File: config.mk
export PLATFORM = ihp-sg13g2
export DESIGN_NAME = am2918_bus_sched_flat
export DESIGN_NICKNAME = d
export VERILOG_FILES = /design/src/rtl/am2918_bus_sched_if.sv /design/src/rtl/am2918_bus_sched.sv /design/src/flat_wrapper.sv
export SDC_FILE = /design/constraint.sdc
export NUM_CORES = 1
export LEC_CHECK = 0
export ABC_AREA = 1
export ABC_CLOCK_PERIOD_IN_PS = 1470
export BUFFER_PORTS_ARGS = -buffer_cell sg13g2_buf_2
export CAP_MARGIN = 10
export CORE_MARGIN = 22
export CORE_UTILIZATION = 25
export CTS_CLUSTER_SIZE = 5
export DETAILED_ROUTE_END_ITERATION = 10
export GPL_TIMING_DRIVEN = 0
export PLACE_DENSITY = 0.52
export SYNTH_ARGS = -nofsm -noshare
export SYNTH_HDL_FRONTEND = slang
export SYNTH_SLANG_ARGS = --single-unit
File: constraint.sdc
create_clock -name cp -period 1.47 [get_ports cp]
set_input_delay 0.147 -clock cp [delete_from_list [all_inputs] [get_ports cp]]
set_output_delay 0.147 -clock cp [all_outputs]
set_load 0.01 [all_outputs]
File: src/rtl/am2918_bus_sched_if.sv
// Bus-scheduler signal bundle between requesters, the scheduler and an am2918 register bank.
// Latency: none, wires only.
// Backpressure: none; req is level-sensitive and is held by the requester until it is served.
interface am2918_bus_sched_if #(
    parameter int N  = 4,
    parameter int IW = 2
);
    logic [N-1:0]  req;
    logic [N-1:0]  gnt;
    logic [N-1:0]  ld;
    logic [N-1:0]  oe_;
    logic [IW-1:0] gidx;
    logic          busy;
    logic          done;

    modport master (
        input  req,
        output gnt, ld, oe_, gidx, busy, done
    );

    modport slave (
        output req,
        input  gnt, ld, oe_, gidx, busy, done
    );
endinterface

File: src/rtl/am2918_bus_sched.sv
// Round-robin owner of a shared three-state bus: LOAD strobe, HOLD drive cycles, one dead TURN cycle.
// Latency: grant one cycle after the sampling edge; transaction and back-to-back period are HOLD+2 cycles.
// Backpressure: requests wait, level-held, until arbitration in IDLE/TURN picks them; in-flight grants never abort.
module am2918_bus_sched #(
    parameter int N    = 4,
    parameter int HOLD = 1,
    parameter int IW   = 2
) (
    input  logic               cp,
    input  logic               rst_,
    am2918_bus_sched_if.master bus
);
    localparam int CW = (HOLD > 1) ? $clog2(HOLD) : 1;

    localparam logic [1:0] S_IDLE  = 2'd0;
    localparam logic [1:0] S_LOAD  = 2'd1;
    localparam logic [1:0] S_DRIVE = 2'd2;
    localparam logic [1:0] S_TURN  = 2'd3;

    localparam logic [CW-1:0] CNT_INIT = CW'(HOLD - 1);
    localparam logic [IW-1:0] LAST_IDX = IW'(N - 1);
    localparam logic [IW:0]   N_EXT    = (IW + 1)'(N);

    logic [1:0]    state;
    logic [CW-1:0] cnt;
    logic [IW-1:0] ptr;

    logic          win_vld;
    logic [IW-1:0] win_idx;
    logic [N-1:0]  win_oh;
    logic [IW:0]   scan;

    // Rotating priority search: first set request at or after ptr, modulo N.
    always_comb begin
        win_vld = 1'b0;
        win_idx = '0;
        win_oh  = '0;
        scan    = '0;
        for (int k = 0; k < N; k++) begin
            scan = {1'b0, ptr} + (IW + 1)'(k);
            if (scan >= N_EXT) begin
                scan = scan - N_EXT;
            end
            if (!win_vld && bus.req[scan[IW-1:0]]) begin
                win_vld = 1'b1;
                win_idx = scan[IW-1:0];
            end
        end
        win_oh[win_idx] = 1'b1;
    end

    always_ff @(posedge cp) begin
        if (!rst_) begin
            state    <= S_IDLE;
            cnt      <= '0;
            ptr      <= '0;
            bus.gnt  <= '0;
            bus.ld   <= '0;
            bus.oe_  <= '1;
            bus.gidx <= '0;
            bus.busy <= 1'b0;
            bus.done <= 1'b0;
        end else begin
            bus.ld   <= '0;
            bus.done <= 1'b0;
            case (state)
                S_IDLE, S_TURN: begin
                    bus.oe_ <= '1;
                    if (win_vld) begin
                        state    <= S_LOAD;
                        bus.gnt  <= win_oh;
                        bus.ld   <= win_oh;
                        bus.gidx <= win_idx;
                        bus.busy <= 1'b1;
                        ptr      <= (win_idx == LAST_IDX) ? '0 : win_idx + 1'b1;
                    end else begin
                        state    <= S_IDLE;
                        bus.gnt  <= '0;
                        bus.busy <= 1'b0;
                    end
                end
                S_LOAD: begin
                    state   <= S_DRIVE;
                    cnt     <= CNT_INIT;
                    bus.oe_ <= ~bus.gnt;
                end
                S_DRIVE: begin
                    if (cnt != '0) begin
                        cnt <= cnt - 1'b1;
                    end else begin
                        // Release the driver now so TURN is a guaranteed dead bus cycle.
                        state    <= S_TURN;
                        bus.oe_  <= '1;
                        bus.gnt  <= '0;
                        bus.done <= 1'b1;
                    end
                end
                default: begin
                    state <= S_IDLE;
                end
            endcase
        end
    end

    a_gnt_onehot: assert property (@(posedge cp) disable iff (!rst_) $onehot0(bus.gnt));
    a_oe_onehot:  assert property (@(posedge cp) disable iff (!rst_) $onehot0(~bus.oe_));
    a_ld_vs_oe:   assert property (@(posedge cp) disable iff (!rst_) (bus.ld & ~bus.oe_) == '0);
    a_oe_drive:   assert property (@(posedge cp) disable iff (!rst_) (state != S_DRIVE) |-> (&bus.oe_));
    a_busy:       assert property (@(posedge cp) disable iff (!rst_) bus.busy == (state != S_IDLE));
endmodule

File: src/flat_wrapper.sv
// flat-port wrapper written by rule: the top's interface ports become plain ports
module am2918_bus_sched_flat 
#(
    parameter int N    = 4,
    parameter int HOLD = 1,
    parameter int IW   = 2
)
  (cp, rst_, bus_req, bus_gnt, bus_ld, bus_oe_, bus_gidx, bus_busy, bus_done);
  am2918_bus_sched_if #(.N(N), .IW(IW)) bus_i ();
  input  logic cp;
  input  logic rst_;
  input wire logic [$bits(bus_i.req)-1:0] bus_req;
  output wire logic [$bits(bus_i.gnt)-1:0] bus_gnt;
  output wire logic [$bits(bus_i.ld)-1:0] bus_ld;
  output wire logic [$bits(bus_i.oe_)-1:0] bus_oe_;
  output wire logic [$bits(bus_i.gidx)-1:0] bus_gidx;
  output wire logic [$bits(bus_i.busy)-1:0] bus_busy;
  output wire logic [$bits(bus_i.done)-1:0] bus_done;
  assign bus_i.req = bus_req;
  assign bus_gnt = bus_i.gnt;
  assign bus_ld = bus_i.ld;
  assign bus_oe_ = bus_i.oe_;
  assign bus_gidx = bus_i.gidx;
  assign bus_busy = bus_i.busy;
  assign bus_done = bus_i.done;
  am2918_bus_sched #(.N(N), .HOLD(HOLD), .IW(IW)) u_core (.cp(cp), .rst_(rst_), .bus(bus_i));
endmodule
==> results of run 1 <==
## power breakdown
| group | internal, mW | switching, mW |
|---|---|---|
| clock network | 0.125 | 0.113 |
| registers | 0.951 | 0.0486 |
| logic | 0.305 | 0.435 |
| total | 1.38 | 0.596 |
## repair_timing
action	CTS	global route
endpoints found under the setup margin	12	12
gates resized for setup	2	8
hold buffers	0	0
gates cloned	0	0
pin swaps	0	0
## logic make-up after synthesis
kind of cell              after synthesis  synth area share
and+or+nand+nor                        70             0.301
DFF                                    20             0.530
buffers and inverters                  19            0.0855
AOI/OAI and AO/OA                      12            0.0639
xor gates and xnor gates                2            0.0157
other                                   1           0.00393
## sequential cells by signal (all words and copies together) (netlist names)
signal and flops:
u_core.bus.gnt 4, u_core.bus.gidx 2, u_core.bus.busy 1, u_core.state 2, u_core.bus.oe_ 4, u_core.ptr 2
u_core.bus.ld 4, u_core.bus.done 1
## layout make-up
class	instances	area, µm²	area share
multi-input cells	84	720	0.314
inverters	18	112	0.0490
repair buffers	23	220	0.0956
flip-flops and latches	20	982	0.427
clock buffers	5	72.6	0.0316
plain buffers	1	45.4	0.0197
tie cells	20	145	0.0632
## final timing paths
check | cells past startpoint | end | startpoint
setup / recovery | 12 | u_core.bus.ld[0] | u_core.ptr[0]
hold / removal | 3 | u_core.ptr[0] | rst_
setup reg to reg | 12 | u_core.bus.ld[0] | u_core.ptr[0]
hold reg to reg | 1 | u_core.bus.oe_[0] | u_core.bus.gnt[0]
## cells in the mapped netlist, drive strengths merged (2+ instances only)
master / number
nand3: 3
inv: 18
nand2: 43
nor2b: 2
dfrbpq: 20
nor2: 20
a21oi: 7
o21ai: 4
## worst register-to-register path: stages, from the launching register on
cell and delay, ns:
dfrbpq_2 0.20, buf_16 0.08, buf_4 0.10, inv_8 0.03
buf_4 0.10, nand2_2 0.06, a21oi_1 0.12, inv_1 0.06
o21ai_1 0.04, nand2_1 0.09, nor2_2 0.14, nand3_1 0.14
inv_1 0.05
## routing by layer
layer   vias up  global-route usage
Metal1      470                   -
Metal2      313              0.0618
Metal3        4              0.0459
Metal4        0                   0
Metal5        -                   0
## per-stage QoR
step                      utilization  total power [mW]
after floorplan                     -              1.51
after global placement          0.306              1.72
after detailed placement        0.308              1.74
after CTS                       0.319              1.98
after global routing            0.323              2.11
final                           0.323              1.98
==> results.ini, run 1 <==
[setup_path]
max_stage_delay_ns = 0.20
cp_num_buf_inv = 6
start_kind = flop
critPathMaxFanout = 8
cp.required_ns = 1.54
slowest_stage = dfrbpq_2
rrSetupSlack_ns = 0.16
cp-end-kind = flop
worstPathArrival_ns = 1.38
path_delay_family = simple AND/OR/NAND/NOR gates
path_class = flop to flop
crit_path_cell_trace = buf_16 > buf_4 > inv_8 > buf_4 > nand2_2 > a21oi_1 > inv_1 > o21ai_1 > nand2_1 > nor2_2 > nand3_1 > inv_1

[pwr]
power_density_mw_per_mm2 = 861
leakagePower_nw = 306
peakVddDrop_v = 0.0137

[place]
dpl.hpwl_mm = 2.50
placed_cell_area_mm2 = 0.00219
dp.cells = 166
gp_congestion = 0.511
portBuffers = 21
dpl_worst_slack_ns = -0.111

[die]
start_util = 0.260
taps = 0
rows = 22
core_mm2 = 0.00711
dieWidth_um = 130
die_h_um = 130
die_area_mm2 = 0.0169
io_pins = 22

[global_route]
grt_pass1_vias = 867
track_usage = 0.0265
grt_pass1_wl_mm = 4.85
grt_max_degree = 9
antenna_found_initial = 0
grt-ovfl-total = 0

[clock_network]
cts_tree = built
post_cts.repair.setup_buffers = 0
htreeDepth = 2
cts_root_buf = buf_4
cts_buffer_depth = 2
numCtsBuffers = 5
clkLatencyLatePin_ns = 0.19
path_clk_slew_ns = 0.04
clkSinkCount = 20

[final_layout]
layout_common_cells = 37 x nand2_1, 21 x buf_2, 20 x tiehi
final_common_cell = nand2_1
layoutNonFillerInstCount = 171
fill_cells = 498
syn2layout_area_growth_pct = 24.4
finalInstanceArea_mm2 = 0.00230
antenna_cells = 0
nNetsFinal = 179
drive_gt1_frac = 0.275

[sta]
finalHoldViolations = 0
clock_skew_ns = 0.00262
worst_slack_ns = 0.162
slew-limit-headroom = 0.930
final.setup.tns_ns = 0
final_max_slew_viol_count = 0
rsz0062_at_grt = no
drv_fanout = 0
fin_crit_ns = 1.31
holdWs_ns = 0.140
finalSetupViolations = 0
fin_crit_sh = 0.890
worst_pin_slew_ns = 0.175
max_freq_mhz = 765

[routing]
drt_iter0_markers = 17
topRoutingLayerUsed = Metal4
final_antenna_net_count = 0
wl_mm = 3.07
wl_metal2_mm = 1.60
drtPass1Iterations = 4
wl_metal4_um = 20
viasPerCell = 4.60
route.metal3.wl_mm = 1.45
drc = 0
routedWlPerCell_um = 17.9
num_vias = 787

[synthesis]
postSynthCellCount = 124
synth_top_area_frac = 0.530
synth_ff_type = dfrbpq_1
synthTopCellsByArea = dfrbpq_1 53%, nand2_1 15%, nor2_1 6.3%
synth.cell_area_mm2 = 0.00185
syn_area_per_cell_um2 = 14.9
synth_warnings = 1
ys_types = 20
synth-seq-area-share = 0.530
ys_ff_latch = 20
yosys.area.top_type = dfrbpq_1

[flow_run]
drv_cap = 0

[outcome]
status = finished clean

[hold_path]
hold_class = input port to flop

Note: power is estimated with default switching activity, not from simulation.
==> run 2: changes to the inputs <==
--- a/config.mk
+++ b/config.mk
@@ -14,7 +14,9 @@
 export CTS_CLUSTER_SIZE = 5
 export DETAILED_ROUTE_END_ITERATION = 10
 export GPL_TIMING_DRIVEN = 0
+export MAX_ROUTING_LAYER = Metal4
 export PLACE_DENSITY = 0.52
+export SLEW_MARGIN = 0
 export SYNTH_ARGS = -nofsm -noshare
 export SYNTH_HDL_FRONTEND = slang
 export SYNTH_SLANG_ARGS = --single-unit
==> results.ini, run 2 (same netlist as run 1, synthesis figures left out) <==
[outcome]
status = finished clean

[global_route]
antenna_found_initial = 0
grt_max_degree = 9
grt-ovfl-total = 0
grt_pass1_vias = 869
track_usage = 0.0368
grt_pass1_wl_mm = 4.85

[place]
portBuffers = 21
dpl.hpwl_mm = 2.50
placed_cell_area_mm2 = 0.00219
gp_congestion = 0.633
dpl_worst_slack_ns = -0.111

[pwr]
power_density_mw_per_mm2 = 861
p_int_mw = 1.38
power_frac_clock = 0.120
total_power_mw = 1.98
pwr-share-seq = 0.505
leakagePower_nw = 306
p_sw_mw = 0.597
swShare = 0.302
combinationalPowerShare = 0.375
peakVddDrop_v = 0.0137

[sta]
worst_pin_slew_ns = 0.175
finalHoldViolations = 0
clock_skew_ns = 0.00265
holdWs_ns = 0.139
fin_crit_ns = 1.31
rsz0062_at_grt = no
final_max_slew_viol_count = 0
fin_crit_sh = 0.890
drv_fanout = 0
finalSetupViolations = 0
max_freq_mhz = 764
worst_slack_ns = 0.161
slew-limit-headroom = 0.930

[routing]
wl_metal4_um = 23
drtPass1Iterations = 4
wl_metal2_mm = 1.58
wl_mm = 3.06
route.metal3.wl_mm = 1.46
final_antenna_net_count = 0
drt_iter0_markers = 17
routedWlPerCell_um = 17.9
viasPerCell = 4.64
num_vias = 794
drc = 0

[final_layout]
nNetsFinal = 179
antenna_cells = 0
finalInstanceArea_mm2 = 0.00230
layout_common_cells = 37 x nand2_1, 21 x buf_2, 20 x tiehi
syn2layout_area_growth_pct = 24.4
fill_cells = 498
drive_gt1_frac = 0.275
final_common_cell = nand2_1
reg_top3 = u_core.bus.gnt x4, u_core.bus.ld x4, u_core.bus.oe_ x4

[die]
io_pins = 22
dieWidth_um = 130
die_area_mm2 = 0.0169
die_h_um = 130
taps = 0
core_mm2 = 0.00711
rows = 22
start_util = 0.260

[setup_path]
r2r_end = u_core.bus.ld[0]
worstPathArrival_ns = 1.38
reg2reg_depth = 12
cp-end-kind = flop
critPathMaxFanout = 8
cp.required_ns = 1.54
reg2reg_from = u_core.ptr[0]
path_class = flop to flop
rrSetupSlack_ns = 0.16
start_kind = flop

[clock_network]
cts_root_buf = buf_4
clkLatencyLatePin_ns = 0.19
cts_buffer_depth = 2
clkSinkCount = 20
cts_tree = built
path_clk_slew_ns = 0.04
post_cts.repair.setup_buffers = 0
ctsHoldBuffers = 0
htreeDepth = 2
numCtsBuffers = 5

[hold_path]
min_to = u_core.ptr[0]
min_from = rst_
hold_class = input port to flop
worstHoldPathCells = 3

[flow_run]
drv_cap = 0

-- run 2: per-stage QoR --
stage	util	setup TNS [ns]	cells
3_5_place_dp	0.308	-0.917	166
2_1_floorplan	-	0	143
5_1_grt	0.323	0	171
3_3_place_gp	0.306	0	164
6_report	0.323	0	171
4_1_cts	0.319	0	171
-- run 2: layout make-up --
type | count | area [µm²] | share of cell area
Multi-Input combinational cell | 84 | 720 | 0.314
Inverter | 18 | 112 | 0.0490
Tie cell | 20 | 145 | 0.0632
Timing Repair Buffer | 23 | 220 | 0.0956
Sequential cell | 20 | 982 | 0.427
Buffer | 1 | 45.4 | 0.0197
Clock buffer | 5 | 72.6 | 0.0316
-- run 2: power by group through the flow --
stage | sequential, mW | clock (mW) | combinational [mW]
finish | 0.999 | 0.238 | 0.741
global route | 1.01 | 0.265 | 0.836
CTS | 1.00 | 0.251 | 0.732
detailed placement | 1.01 | 0 | 0.727
global placement | 1.01 | 0 | 0.712
floorplan | 1.03 | 0 | 0.485
-- run 2: what timing repair did --
item / in CTS / in global routing
pin swaps: 0 / 0
resized for setup: 2 / 8
setup endpoints to repair: 12 / 12
-- run 2: worst max-delay path: stages, from the launching register on --
cell and delay (ns):
dfrbpq_2 0.20, buf_16 0.08, buf_4 0.10, inv_8 0.03, buf_4 0.10, nand2_2 0.06, a21oi_1 0.12, inv_1 0.06
o21ai_1 0.04, nand2_1 0.08, nor2_2 0.13, nand3_1 0.14, inv_1 0.05
-- run 2: worst max path at each step --
stage,from,end,slack (ns),depth (start not counted)
6_report,u_core.ptr[0],u_core.bus.ld[0],0.16,12
5_1_grt,u_core.ptr[0],u_core.ptr[1],0.04,12
4_1_cts,u_core.ptr[0],u_core.bus.ld[0],0.005,12
3_5_place_dp,u_core.ptr[0],u_core.ptr[1],-0.11,13
3_3_place_gp,u_core.ptr[0],u_core.bus.gnt[0],0.28,9
2_1_floorplan,u_core.ptr[0],u_core.bus.gnt[1],0.45,8
-- run 2: routing by layer --
metal   part of all wire  track usage
Metal5                 0            -
Metal4            0.0075            0
Metal3              0.48       0.0459
Metal2              0.52       0.0615
